==> src/rtl/video_dram_pkg.sv <==
// Shared types and default timing for the video DRAM strobe sequencer.
// Phase state, access owner and counter-sizing helpers live here.
package video_dram_pkg;

    typedef enum logic [2:0] {
        IDLE,
        ROW,
        COL,
        CASP,
        PRE,
        REFR
    } state_e;

    typedef enum logic [1:0] {
        OWN_CPU,
        OWN_VID,
        OWN_REF
    } owner_e;

    localparam int T_RCD_DEF        = 2;
    localparam int T_CAS_DEF        = 2;
    localparam int T_RP_DEF         = 2;
    localparam int T_RAS_REF_DEF    = 3;
    localparam int REF_INTERVAL_DEF = 156;
    localparam int ROW_BITS_DEF     = 7;

    function automatic int max4(input int a, input int b, input int c, input int d);
        int m;
        m = a;
        if (b > m) m = b;
        if (c > m) m = c;
        if (d > m) m = d;
        return m;
    endfunction

    // A counter that is loaded with v-1 and counts down needs $clog2(v) bits, at least one.
    function automatic int cnt_w(input int v);
        return (v <= 2) ? 1 : $clog2(v);
    endfunction

endpackage

==> src/rtl/video_dram_refresh_timer.sv <==
// Refresh interval down-counter, single-bit pending flag and refresh row address.
// A tick that lands while a refresh is already pending is absorbed.
module video_dram_refresh_timer
    import video_dram_pkg::*;
#(
    parameter int REF_INTERVAL = REF_INTERVAL_DEF,
    parameter int ROW_BITS     = ROW_BITS_DEF
) (
    input  logic                i_clk,
    input  logic                i_rst_n,
    input  logic                i_grant,
    input  logic                i_row_done,
    output logic                o_pending,
    output logic [ROW_BITS-1:0] o_rfsh_addr
);

    localparam int            TW     = cnt_w(REF_INTERVAL);
    localparam logic [TW-1:0] RELOAD = TW'(REF_INTERVAL - 1);

    logic [TW-1:0]       r_tcnt;
    logic                r_pending;
    logic [ROW_BITS-1:0] r_addr;
    logic                w_tick;

    assign w_tick = (r_tcnt == '0);

    // A tick wins over a same-edge grant so the new interval is not lost.
    always_ff @(posedge i_clk or negedge i_rst_n) begin
        if (!i_rst_n) begin
            r_tcnt    <= RELOAD;
            r_pending <= 1'b0;
            r_addr    <= '0;
        end else begin
            r_tcnt <= w_tick ? RELOAD : r_tcnt - 1'b1;
            if (w_tick)
                r_pending <= 1'b1;
            else if (i_grant)
                r_pending <= 1'b0;
            if (i_row_done)
                r_addr <= r_addr + 1'b1;
        end
    end

    assign o_pending   = r_pending;
    assign o_rfsh_addr = r_addr;

endmodule

==> src/rtl/video_dram_timing_sequencer.sv <==
// Shared RAS/CAS/WE/MUX strobe sequencer for the video DRAM banks: arbitrates
// refresh, video fetch and CPU access, and holds the CPU off through WAIT_AL.
module video_dram_timing_sequencer
    import video_dram_pkg::*;
#(
    parameter int T_RCD        = T_RCD_DEF,
    parameter int T_CAS        = T_CAS_DEF,
    parameter int T_RP         = T_RP_DEF,
    parameter int T_RAS_REF    = T_RAS_REF_DEF,
    parameter int REF_INTERVAL = REF_INTERVAL_DEF,
    parameter int ROW_BITS     = ROW_BITS_DEF
) (
    input  logic                CLK,
    input  logic                RESET_AL,
    input  logic                CPU_REQ_AL,
    input  logic                MW_AL,
    input  logic                VID_REQ,
    output logic                VID_ACK,
    output logic                RAS,
    output logic                CAS,
    output logic                WE,
    output logic                MUX,
    output logic                REF,
    output logic [ROW_BITS-1:0] RFSH_ADDR,
    output logic                WAIT_AL
);

    localparam int            CW         = cnt_w(max4(T_RCD, T_CAS, T_RP, T_RAS_REF));
    localparam logic [CW-1:0] LD_RCD     = CW'(T_RCD - 1);
    localparam logic [CW-1:0] LD_CAS     = CW'(T_CAS - 1);
    localparam logic [CW-1:0] LD_RP      = CW'(T_RP - 1);
    localparam logic [CW-1:0] LD_RAS_REF = CW'(T_RAS_REF - 1);

    state_e        r_state, w_next_state;
    owner_e        r_owner, w_next_owner;
    logic [CW-1:0] r_cnt, w_next_cnt;
    logic          r_wr, w_next_wr;
    logic          r_served;
    logic          r_ras, r_cas, r_we, r_mux, r_ref, r_ack;
    logic          w_pending, w_grant_ref, w_row_done, w_last_cpu_cas;

    video_dram_refresh_timer #(
        .REF_INTERVAL(REF_INTERVAL),
        .ROW_BITS    (ROW_BITS)
    ) u_refresh (
        .i_clk      (CLK),
        .i_rst_n    (RESET_AL),
        .i_grant    (w_grant_ref),
        .i_row_done (w_row_done),
        .o_pending  (w_pending),
        .o_rfsh_addr(RFSH_ADDR)
    );

    // Grants are only taken in IDLE; each phase reloads its counter and counts down to 0.
    always_comb begin
        w_next_state = r_state;
        w_next_cnt   = r_cnt;
        w_next_owner = r_owner;
        w_next_wr    = r_wr;
        w_grant_ref  = 1'b0;
        w_row_done   = 1'b0;
        case (r_state)
            IDLE: begin
                if (w_pending) begin
                    w_next_state = REFR;
                    w_next_cnt   = LD_RAS_REF;
                    w_next_owner = OWN_REF;
                    w_next_wr    = 1'b0;
                    w_grant_ref  = 1'b1;
                end else if (VID_REQ) begin
                    w_next_state = ROW;
                    w_next_cnt   = LD_RCD;
                    w_next_owner = OWN_VID;
                    w_next_wr    = 1'b0;
                end else if (!CPU_REQ_AL && !r_served) begin
                    w_next_state = ROW;
                    w_next_cnt   = LD_RCD;
                    w_next_owner = OWN_CPU;
                    w_next_wr    = ~MW_AL;
                end
            end
            ROW: begin
                if (r_cnt == '0) begin
                    w_next_state = COL;
                    w_next_cnt   = '0;
                end else begin
                    w_next_cnt = r_cnt - 1'b1;
                end
            end
            COL: begin
                w_next_state = CASP;
                w_next_cnt   = LD_CAS;
            end
            CASP: begin
                if (r_cnt == '0) begin
                    w_next_state = PRE;
                    w_next_cnt   = LD_RP;
                end else begin
                    w_next_cnt = r_cnt - 1'b1;
                end
            end
            PRE: begin
                if (r_cnt == '0)
                    w_next_state = IDLE;
                else
                    w_next_cnt = r_cnt - 1'b1;
            end
            REFR: begin
                if (r_cnt == '0) begin
                    w_next_state = PRE;
                    w_next_cnt   = LD_RP;
                    w_row_done   = 1'b1;
                end else begin
                    w_next_cnt = r_cnt - 1'b1;
                end
            end
            default: begin
                w_next_state = IDLE;
                w_next_cnt   = '0;
            end
        endcase
    end

    assign w_last_cpu_cas = (r_state == CASP) && (r_cnt == '0) && (r_owner == OWN_CPU);

    always_ff @(posedge CLK or negedge RESET_AL) begin
        if (!RESET_AL) begin
            r_state  <= IDLE;
            r_cnt    <= '0;
            r_owner  <= OWN_CPU;
            r_wr     <= 1'b0;
            r_served <= 1'b0;
        end else begin
            r_state <= w_next_state;
            r_cnt   <= w_next_cnt;
            r_owner <= w_next_owner;
            r_wr    <= w_next_wr;
            if (w_last_cpu_cas)
                r_served <= 1'b1;
            else if (CPU_REQ_AL)
                r_served <= 1'b0;
        end
    end

    // Strobes are registered from the next state so they line up with r_state cycle for cycle.
    always_ff @(posedge CLK or negedge RESET_AL) begin
        if (!RESET_AL) begin
            r_ras <= 1'b0;
            r_cas <= 1'b0;
            r_we  <= 1'b0;
            r_mux <= 1'b0;
            r_ref <= 1'b0;
            r_ack <= 1'b0;
        end else begin
            r_ras <= (w_next_state == ROW) || (w_next_state == COL) ||
                     (w_next_state == CASP) || (w_next_state == REFR);
            r_mux <= (w_next_state == COL) || (w_next_state == CASP);
            r_cas <= (w_next_state == CASP);
            r_we  <= (w_next_state == CASP) && w_next_wr;
            r_ref <= (w_next_state == REFR);
            r_ack <= (w_next_state == CASP) && (w_next_cnt == '0) && (w_next_owner == OWN_VID);
        end
    end

    assign RAS     = r_ras;
    assign CAS     = r_cas;
    assign WE      = r_we;
    assign MUX     = r_mux;
    assign REF     = r_ref;
    assign VID_ACK = r_ack;
    assign WAIT_AL = ~(RESET_AL & ~CPU_REQ_AL & ~r_served & ~w_last_cpu_cas);

endmodule

==> config.mk <==
export PLATFORM = asap7
export DESIGN_NAME = video_dram_timing_sequencer
export DESIGN_NICKNAME = d
export VERILOG_FILES = /design/src/rtl/video_dram_pkg.sv /design/src/rtl/video_dram_refresh_timer.sv /design/src/rtl/video_dram_timing_sequencer.sv
export SDC_FILE = /design/constraint.sdc
export NUM_CORES = 1
export LEC_CHECK = 0
export ABC_AREA = 1
export ABC_CLOCK_PERIOD_IN_PS = 595
export BUFFER_PORTS_ARGS = -buffer_cell BUFx3_ASAP7_75t_R
export CAP_MARGIN = 15
export CORE_UTILIZATION = 40
export CORNER = TC
export CTS_BUF_LIST = BUFx4_ASAP7_75t_R BUFx8_ASAP7_75t_R
export DETAILED_ROUTE_END_ITERATION = 7
export PLACE_DENSITY = 0.7
export SLEW_MARGIN = 5
export SYNTH_ARGS = -nofsm -noshare
export SYNTH_HDL_FRONTEND = slang
export SYNTH_SLANG_ARGS = --single-unit
==> constraint.sdc <==
# times in ps, capacitances in fF
create_clock -name CLK -period 595 [get_ports CLK]
set_clock_uncertainty 10 [all_clocks]
set_input_delay 89.25 -clock CLK [delete_from_list [all_inputs] [get_ports CLK]]
set_output_delay 89.25 -clock CLK [all_outputs]
set_load 2 [all_outputs]
After elaboration in Yosys (flattened, before gate mapping)
Cells that the tools add are included.
Storage, ports and cells
  register bits after elaboration: 31
  bits of input ports: 5
  output and inout port bits: 14
  word-level logic and storage cells: 86
Cells by class
  add/subtract/negate cells: 3
  eq/ne operators: 10
  mux-type cells: 31
  bitwise operators: 8
  reduce and logical (&&, ||, !) cells: 20
Operators with widths (number)
  2-bit two-way mux: 10
  3-bit two-way mux: 6
  3-bit one-hot mux with 5 select lines: 1
  3-bit by 2-bit equality test with 1-bit output, second input constant: 4
  1-bit two-way mux: 12
  2-bit one-hot mux with 5 select lines: 1
  3-bit equality test, second input constant: 3
  8-bit zero test: 1
  8-bit two-way mux: 1
  8-bit by 1-bit subtractor with 8-bit output, second input constant: 1
  7-bit by 1-bit adder with 7-bit output, second input constant: 1
  3-bit by 1-bit equality test with 1-bit output, second input constant: 2
  1-bit logical AND: 6
  2-bit zero test: 3
  1-bit inverter: 5
  1-bit logical OR: 4
  2-bit nonzero test: 2
  1-bit AND: 3
  3-bit zero test: 1
  2-bit by 1-bit equality test with 1-bit output, second input constant: 1
  1-bit zero test: 2
  2-bit OR reduction: 1
  2-bit by 1-bit subtractor with 2-bit output, second input constant: 1

Depth between registers and ports, before layout
Gate-level depths: netlist of the first run.
  word-level depth: 10
  mapped depth: 9
  depth with buffers taken out: 8

Hierarchy
Synthesis of the first run repeated with hierarchy kept, for this count alone.
Unflattened totals
  cell total of the unflattened synthesis: 161
  area total of the unflattened synthesis: 25.500 um^2
Modules (own cells, without submodules)
  video_dram_timing_sequencer: instances 1, cells each 93, area an instance 13.501 um^2, sequential area each 5.307 um^2
  video_dram_refresh_timer: instances 1, cells each 68, area an instance 11.999 um^2, sequential area each 6.065 um^2

Worst setup path before layout of the first run
Ideal clock, no wire load.
  kind: flip-flop to output port
  from: reg r_cnt[0]
  to: out WAIT_AL
  arrival: 176.0 ps
  data required time: 495.8 ps
  path slack: 319.8 ps
  stages on the path, launching flop included: 5
  buffers on the path: 0
  cell sequence: DFFASRHQNx1 > NAND2x1 > NOR2x1 > AND2x2 > AO21x1
Between the ends
  cells in the longest elaborated chain, start to end: 6
RTL lines
  start, declared: line video_dram_timing_sequencer.sv:36  | logic [CW-1:0] r_cnt, w_next_cnt;
  start signal, assigned: line video_dram_timing_sequencer.sv:135  | r_cnt <= w_next_cnt;
  2-bit zero test: line video_dram_timing_sequencer.sv:124  | assign w_last_cpu_cas = (r_state == CASP) && (r_cnt == '0) && (r_owner == OWN_CPU);
  1-bit logical AND (2 in series): line video_dram_timing_sequencer.sv:124
  1-bit inverter: line video_dram_timing_sequencer.sv:171  | assign WAIT_AL = ~(RESET_AL & ~CPU_REQ_AL & ~r_served & ~w_last_cpu_cas);
  1-bit AND: line video_dram_timing_sequencer.sv:171
  1-bit inverter: line video_dram_timing_sequencer.sv:171
  end, declared: line video_dram_timing_sequencer.sv:25  | output logic WAIT_AL
No other way between the ends.

Worst setup path in the final report of the first run
  from: reg r_state[2]
  to: out WAIT_AL
Between the ends
  cells in the longest elaborated chain, start to end: 6
RTL lines
  start, declared: line video_dram_timing_sequencer.sv:34  | state_e r_state, w_next_state;
  start signal, assigned: line video_dram_timing_sequencer.sv:134  | r_state <= w_next_state;
  3-bit by 2-bit equality test with 1-bit output: line video_dram_timing_sequencer.sv:124
  1-bit logical AND (2 in series): line video_dram_timing_sequencer.sv:124
  1-bit inverter: line video_dram_timing_sequencer.sv:171
  1-bit AND: line video_dram_timing_sequencer.sv:171
  1-bit inverter: line video_dram_timing_sequencer.sv:171
No other way between the ends.

==> results.md, run 1 <==
- Clk Latency, worst-skew pair: 54 ps
- Final Hold Viols: 0
- Cts hold-fix bufs: 0
- Root Buffer: BUFx4
- Unrepaired setup endpoints after global routing: no
- Vias/cell: 5.28
- CP Class: register to output port
- Max-slew violation count: 0
- Clock Sinks: 30
- Final count of negative-setup-slack endpoints: 0
- Placeable Area: between 50 and 60 sq um
- Total GRT Usage: 4.79%
- Worst-path clk slew: 20 ps
- Die ar.: 96.5 sq um
- Vias in the first global route: 1,315
- Hold Crit Class: primary input to async pin
- Cells after Synth: between 150 and 200
- Post-synthesis register bit count: 30
- First-pass GRT wire length: approximately 600 um
- Slew headroom: 67.9%
- Post-Route WL: 348 um
- Final HPWL from detailed placement: 275 um
- P&R area growth vs syn: 19.7%
- DR iter-0 viols: 23
- Least-Margin Pin Slew: between 100 and 150 ps
- M4 wire len: 23 um
- Clk buf depth: 2
- Tcrit/Tclk final: between 60% and 70%
- Final global-route overflow total: 0
- Hold slack: between 30 and 40 ps
- Final net count: 220
- TNS Setup: 0 ps
- Post_cts resized: 0
- CP endpoint kind: output port
- Primary FF master, synth: DFFASRHQNx1
- Cell Rows: 28
- DR WL M3: 168 um
- CTS tree: done
- Register area: roughly 11 sq um
- Top Layer Used: M5
- Async SR Flop Fraction: 100%
- Peak supply drop: 2.02 mV
- Die height: 9.82 um
- Power, Total: 246 uW
- Top cells by count, synth: 30 x DFFASRHQNx1, 26 x INVx1, 20 x NOR2x1
- Share of layout cells above drive strength 1: 28.2%
- Yosys warnings: 1
- Required time worst endpoint: between 400 and 500 ps
- Startpoint Class: register
- M2 Wirelength: 148 um
- Sequential area share after synthesis: a little under half
- # diodes: 0
- Largest net degree at the start of global routing: 32
- Avg Cell Area, Syn: 0.148 sq um
- Status: finished, final reports clean
- Routed len/inst: 1.28 um
- Pwr Density: approximately 8400 mW/mm^2
- Remaining antenna violation count after routing: 0
- Worst Path Max Fanout: 7
- Cell Area, Synth: 24.5 sq um
- Max Cap Viol: 0
- Register-to-Register Path Depth: 7
- Max Freq: 2650 MHz
- H-tree levels: 2
- Most common cell in the synthesized netlist: DFFASRHQNx1
- Footprint of the multi-input gates: 11.1 sq um
- Initial cell density of the core: 41.6%
- TritonRoute pass-1 iters: 2
- Crit path time final: 377 ps
- Synth cell types: 29
- Final GP Congestion: 0.520
- Via Count: 1,436
- Area leader, netlist: DFFASRHQNx1
- Post-CTS setup buffers: 0
- Ports: 19
- Fillers: 315
- Worst path arrival time: ~280 ps
- Drt drc: 0
- Yosys top cell area share: 46.5%
- Die Span X: 9.82 um
- Num CTS Buffers: 5
- Buffers on Ports: 18
- Leak Pwr: a little under 0.02 uW
- Synth area leaders: DFFASRHQNx1 46%, NOR2x1 7.1%, NAND2x1 5.7%, XOR2x2 5.2%, INVx1 4.6%
==> report_power, final <==
part / leakage (uW) / internal [uW] / switching, uW / total, uW
sequential: 0.00488 / 66.2 / 18.8 / 84.9
clock: 0.00101 / 24.1 / 19.3 / 43.4
combinational: 0.0139 / 47.0 / 70.7 / 118
total: 0.0198 / 137 / 109 / 246
==> stage by stage <==
step,instances,instance area (sq um),util [%],setup slack (ps)
after floorplan,194,25.7,-,320
after global placement,264,28.4,48.4,281
after detailed placement,264,28.4,48.4,277
after CTS,272,29.3,49.8,217
after global routing,272,29.3,49.8,208
final,272,29.3,49.8,218
==> flip-flops by register name, summed over array words and instances, names as in the netlist <==
register	flops
r_state	3
u_refresh.o_pending	1
r_owner	2
r_cnt	2
RAS	1
REF	1
r_served	1
CAS	1
r_wr	1
VID_ACK	1
u_refresh.r_tcnt	8
WE	1
u_refresh.o_rfsh_addr	7
==> metal layers <==
layer	vias to the layer above	global-route usage, %
M4	10	2.00
M5	0	1.73
M1	570	-
M6	0	0
M3	43	8.58
M2	813	11.3
M7	-	0
==> cell usage in the layout, fill, tap and decap left out, types with 4 or more instances in the layout <==
cell type,Yosys,routed
OAI21x1,9,9
BUFx3,0,18
AOI21x1,9,9
BUFx4,0,6
TIEHIx1,1,30
NAND2x1,16,16
INVx1,26,26
DFFASRHQNx1,30,30
NOR2x2,4,4
AO21x1,5,5
NOR2x1,20,20
XOR2x2,8,8
INVx2,4,5
AND2x2,7,7
==> cell type report <==
type                       count  area share [%]
sequential                    30            38.8
multi-input combinational     99            37.9
tap                           56            5.57
timing repair buffer          18            5.38
inverter                      31            4.93
tie                           30            4.48
clock buffer                   7            2.69
clock inverter                 1           0.199
==> path summary, 6_finish.rpt <==
path	startpoint	slack, ps	end
min	RESET_AL	32	WE$_DFF_PN0_
max in group asynchronous	RESET_AL	483	u_refresh.r_tcnt[0]$_DFF_PN1_
min reg2reg	u_refresh.r_tcnt[0]$_DFF_PN1_	46	u_refresh.r_tcnt[0]$_DFF_PN1_
max	r_state[2]$_DFF_PN0_	218	WAIT_AL
max reg2reg	r_state[2]$_DFF_PN0_	320	VID_ACK$_DFF_PN0_
min in group CLK	u_refresh.r_tcnt[0]$_DFF_PN1_	46	u_refresh.r_tcnt[0]$_DFF_PN1_
==> cells by family after synthesis <==
group                     synth area share (%)
and+or+nand+nor                           26.3
buffers and inverters                     7.98
DFF                                       46.5
other                                    0.179
AOI/OAI and AO/OA                         12.6
xor gates and xnor gates                  6.55
==> worst max-delay path, stage by stage, from the launching register on <==
cell,delay [ps]
DFFASRHQNx1,101
INVx2,24
NOR2x1,24
AND2x2,34
AO21x1,21
BUFx3,19
(Power assumes the default switching activity.)
==> run 2: changes to the inputs <==
Settings changed: ABC_CLOCK_PERIOD_IN_PS 595 to 390.
Clock period 595 ps to 390 ps, I/O delays scaled along.
==> results.md, run 2 (same netlist as run 1, synthesis figures left out) <==
- Status: complete, but fails checks
- Failing checks: negative hold slack
- Final global-route overflow total: 0
- Max Freq: 2880 MHz
- Worst Path Buf+Inv: 2
- Placeable Area: 58.8 sq um
- Max Cap Viol: 0
- Largest net degree at the start of global routing: 32
- P&R area growth vs syn: 19.3%
- Pwr Density: approximately 13,000 mW/mm^2
- Root Buffer: BUFx4
- Final GP Congestion: about 0.53
- Leak Pwr: 0.0196 uW
- DR iter-0 viols: 34
- CP max stage cell: DFFASRHQNx1
- First-pass GRT wire length: 613 um
- Peak supply drop: roughly 2.5 mV
- Required time worst endpoint: 322 ps
- Fillers: 315
- Worst setup margin: about 43 ps
- CP Class: register to output port
- Pre-CTS setup slack: 105 ps
- Slew headroom: between 60% and 70%
- Routed len/inst: ~1.3 um
- CP max stage delay: 100 ps
- Cts hold-fix bufs: 0
- Global-route M3 utilization: under 10%
- CP Cell Sequence: INVx2 > NOR2x1 > AND2x2 > AO21x1 > BUFx3
- Least-Margin Pin Slew: 110 ps
- M4 global-route usage: 2.04%
- Unrepaired setup endpoints after global routing: no
- Worst-path clk slew: approximately 21 ps
- Final count of negative-setup-slack endpoints: 0
- Post_cts resized: 0
- CP endpoint kind: output port
- Gate power share: 48.5%
- Ports: 19
- Clock Sinks: 30
- Cell family with most CP delay: flip-flops
- Worst Path Max Fanout: 7
- Tcrit/Tclk final: around nine tenths
- Die ar.: 96.5 sq um
- Switch Pwr: 170 uW
- M2 Usage GRT: 11.6%
- Final Hold Viols: 1
- Final net count: 220
- Max reg flops: 8
- Post-CTS setup buffers: 0
- Most frequent cells in the layout: 30 x DFFASRHQNx1, 30 x TIEHIx1, 26 x INVx1
- Vias/cell: 5.26
- Worst path arrival time: 278 ps
- Die Span X: between 9 and 10 um
- H-tree levels: 2
- TritonRoute pass-1 iters: 2
- Via Count: 1,430
- Sw Share: about 46%
- P_int: roughly 200 uW
- Largest register by flop count: u_refresh.r_tcnt
- Design area: 29.2 sq um
- Clock power frac: 16.6%
- # diodes: 0
- Die height: 9.82 um
- Cell Rows: 28
- Total GRT Usage: under 10%
- Crit path time final: about 350 ps
- Gr busiest metal: M2
- Drt drc: 0
- Clk Latency, worst-skew pair: 55 ps
- Initial cell density of the core: 41.6%
- Startpoint Class: register
- Clk buf depth: 2
- Hold Crit Class: primary input to async pin
- Post-Route WL: 351 um
- Vias in the first global route: roughly 1,400
- CTS tree: done
- Flop pwr share: between 30% and 40%
- Share of layout cells above drive strength 1: 28.2%
- Final HPWL from detailed placement: 280 um
- Num CTS Buffers: 5
- Buffers on Ports: 18
- Hold slack: -0.554 ps
- Max-slew violation count: 0
- Placed Area: around 28 sq um
- TNS Setup: 0 ps
- Remaining antenna violation count after routing: 0
==> run 2: cell count changes in the layout (fill, tap and decap cells not counted), sizes merged <==
cell | previous run | this run
BUF | 25 | 23
INV | 32 | 34
==> run 2: per-stage QoR <==
step / utilization [%] / cells / power [uW] / hold slack [ps]
final: 49.7 / 272 / 369 / -0.554
after global routing: 49.7 / 272 / 386 / 3.74
after CTS: 49.7 / 272 / 374 / 3.68
after detailed placement: 48.4 / 264 / 313 / 45.2
after global placement: 48.4 / 264 / 312 / 43.5
after floorplan: - / 194 / 286 / 21.8
==> run 2: area by class of cell <==
type,instances,area [sq um],share of cell area [%]
sequential,30,11.4,38.9
timing repair buffer,18,1.57,5.39
tie,30,1.31,4.49
tap,56,1.63,5.59
clock buffer,5,0.510,1.75
inverter,31,1.44,4.94
clock inverter,3,0.248,0.849
multi-input combinational,99,11.1,38.0
==> run 2: layer usage <==
layer | vias up | routed length [um]
M2 | 792 | 146
M1 | 570 | -
M3 | 58 | 170
M7 | - | 0
M5 | 0 | 6
M6 | 0 | 0
M4 | 10 | 28
==> run 2: final timing paths <==
| kind | slack, ps | cells past startpoint | start | endpoint |
|---|---|---|---|---|
| max reg2reg | 118 | 7 | r_state[2]$_DFF_PN0_ | VID_ACK$_DFF_PN0_ |
| max in group asynchronous | 309 | 1 | RESET_AL | u_refresh.r_tcnt[7]$_DFF_PN1_ |
| max | 43 | 5 | r_state[2]$_DFF_PN0_ | WAIT_AL |
| min in group CLK | 21 | 3 | CPU_REQ_AL | r_served$_DFFE_PN0P_ |
| min | -0.6 | 1 | RESET_AL | WE$_DFF_PN0_ |
| min reg2reg | 47 | 0 | u_refresh.r_tcnt[0]$_DFF_PN1_ | u_refresh.r_tcnt[0]$_DFF_PN1_ |
==> run 2: power by group through the flow <==
stage               logic (uW)  clock network [uW]  registers (uW)
floorplan                  169                   0             117
global placement           180                   0             131
detailed placement         181                   0             132
CTS                        181                62.8             129
global route               190                65.1             131
finish                     179                61.2             129
==> run 3: changes to the inputs <==
Settings changed: CORE_MARGIN set to 1, PLACE_DENSITY 0.7 to not set.
==> results.md, run 3 (same netlist as run 1, synthesis figures left out) <==
- Largest register by flop count: u_refresh.r_tcnt
- Hold Crit Class: primary input to async pin
- Tcrit/Tclk final: 89.0%
- Placeable Area: 58.8 sq um
- Clock Sinks: 30
- Post-Route WL: 367 um
- Die Span X: 9.82 um
- Die ar.: approximately 96 sq um
- TritonRoute pass-1 iters: 2
- Crit path to: WAIT_AL
- Post-CTS setup buffers: 0
- CP endpoint kind: output port
- Worst path arrival time: between 200 and 300 ps
- Cell family with most CP delay: flip-flops
- Clk Latency, worst-skew pair: between 50 and 60 ps
- Clk buf depth: 2
- CP max stage cell: DFFASRHQNx1
- CTS tree: done
- Least-Margin Pin Slew: 104 ps
- Die height: 9.82 um
- Post_cts resized: 0
- Final count of negative-setup-slack endpoints: 0
- DR iter-0 viols: 27
- Fillers: about 320
- Required time worst endpoint: about 320 ps
- Worst setup margin: 43.0 ps
- First-pass GRT wire length: roughly 640 um
- TNS Setup: 0 ps
- Most frequent cells in the layout: 30 x DFFASRHQNx1, 30 x TIEHIx1, 26 x INVx1
- R2R Setup Slk: 112 ps
- Slew headroom: between 60% and 70%
- Worst-path clk slew: 20 ps
- Ports: 19
- P&R area growth vs syn: 19.7%
- Cts hold-fix bufs: 0
- Worst Path Max Fanout: 7
- Via Count: 1,449
- Peak supply drop: 2.49 mV
- Startpoint Class: register
- Initial cell density of the core: 41.6%
- Buffers on Ports: 18
- Cell Rows: 28
- Pwr Density: between 10,000 and 15,000 mW/mm^2
- CP Class: register to output port
- Crit path time final: 347 ps
- Num CTS Buffers: 5
- Max reg flops: 8
- Final net count: 220
- Vias/cell: around 5.3
- Max Freq: 2880 MHz
- Max-slew violation count: 0
- Pre-CTS setup slack: slightly above 100 ps
- CP Launch Point: r_state[2]$_DFF_PN0_
- RR Endpoint: VID_ACK$_DFF_PN0_
- Unrepaired setup endpoints after global routing: no
- Register-to-Register Path Depth: 7
- Drt drc: 0
- CP Cell Sequence: INVx2 > NOR2x1 > AND2x2 > AO21x1 > BUFx3
- Leak Pwr: 0.0198 uW
- # diodes: 0
- Vias in the first global route: 1,449
- Status: finished, final reports clean
- Worst r2r src: r_state[2]$_DFF_PN0_
- Final Hold Viols: 0
- Final GP Congestion: 0.538
- Share of layout cells above drive strength 1: 28.2%
- Max Cap Viol: 0
- Remaining antenna violation count after routing: 0
- CP max stage delay: around 100 ps
- Largest net degree at the start of global routing: 32
- Stages on worst setup path: 5
- Final HPWL from detailed placement: 293 um
- Final global-route overflow total: 0
- Total GRT Usage: 5.23%
- Routed len/inst: 1.35 um
- H-tree levels: 2
- Root Buffer: BUFx4
- Worst Path Buf+Inv: 2
## run 3: where the power goes
group / leakage (uW) / switching [uW] / internal, uW / total [uW]
registers: 0.00488 / 28.9 / 101 / 130
clock network: 0.00101 / 30.3 / 36.7 / 67.1
logic: 0.0139 / 109 / 71.8 / 180
total: 0.0198 / 168 / 209 / 377
## run 3: worst min path at each step
stage                                   from                             to  slack (ps)  cells past startpoint
3_3_place_gp   u_refresh.r_tcnt[0]$_DFF_PN1_  u_refresh.r_tcnt[0]$_DFF_PN1_          44                      0
2_1_floorplan                       RESET_AL  u_refresh.r_tcnt[0]$_DFF_PN1_          22                      0
3_5_place_dp   u_refresh.r_tcnt[0]$_DFF_PN1_  u_refresh.r_tcnt[0]$_DFF_PN1_          45                      0
5_1_grt                             RESET_AL              VID_ACK$_DFF_PN0_           3                      1
4_1_cts                             RESET_AL              VID_ACK$_DFF_PN0_           5                      1
6_report                            RESET_AL              VID_ACK$_DFF_PN0_           4                      1
## run 3: layout make-up
class	instances	area [sq um]	share of cell area, %
Timing Repair Buffer	18	1.57	5.38
Inverter	31	1.44	4.93
Sequential cell	30	11.4	38.8
Tie cell	30	1.31	4.48
Clock inverter	1	0.0583	0.199
Clock buffer	7	0.787	2.69
Multi-Input combinational cell	99	11.1	37.9
Tap cell	56	1.63	5.57
## run 3: layer usage
layer  track usage, %  vias to the layer above  wire length (um)  share of wire [%]
M2               10.3                      803               138                 38
M3               11.1                       58               191                 52
M5               2.25                        0                15                4.1
M4               1.87                       17                22                6.0
M7                  0                        -                 0                  0
M1                  -                      571                 -                  -
M6                  0                        0                 0                  0
## run 3: worst reg2reg max path, stage delays in order, from the launching register on
cell	delay (ps)
DFFASRHQNx1	101
NAND2x2	41
NOR2x2	25
NAND2x1	25
OAI21x1	15
NOR2x1	18
NAND2x1	16
NOR2x2	11
## run 3: per-stage QoR
step	instance area, sq um	hold slack [ps]	cells	utilization, %	total power, uW
2_1_floorplan	25.7	21.8	194	-	286
3_3_place_gp	28.4	43.9	264	48.4	312
3_5_place_dp	28.4	45.0	264	48.4	314
4_1_cts	29.3	4.59	272	49.8	381
5_1_grt	29.3	3.36	272	49.8	394
6_report	29.3	3.79	272	49.8	377
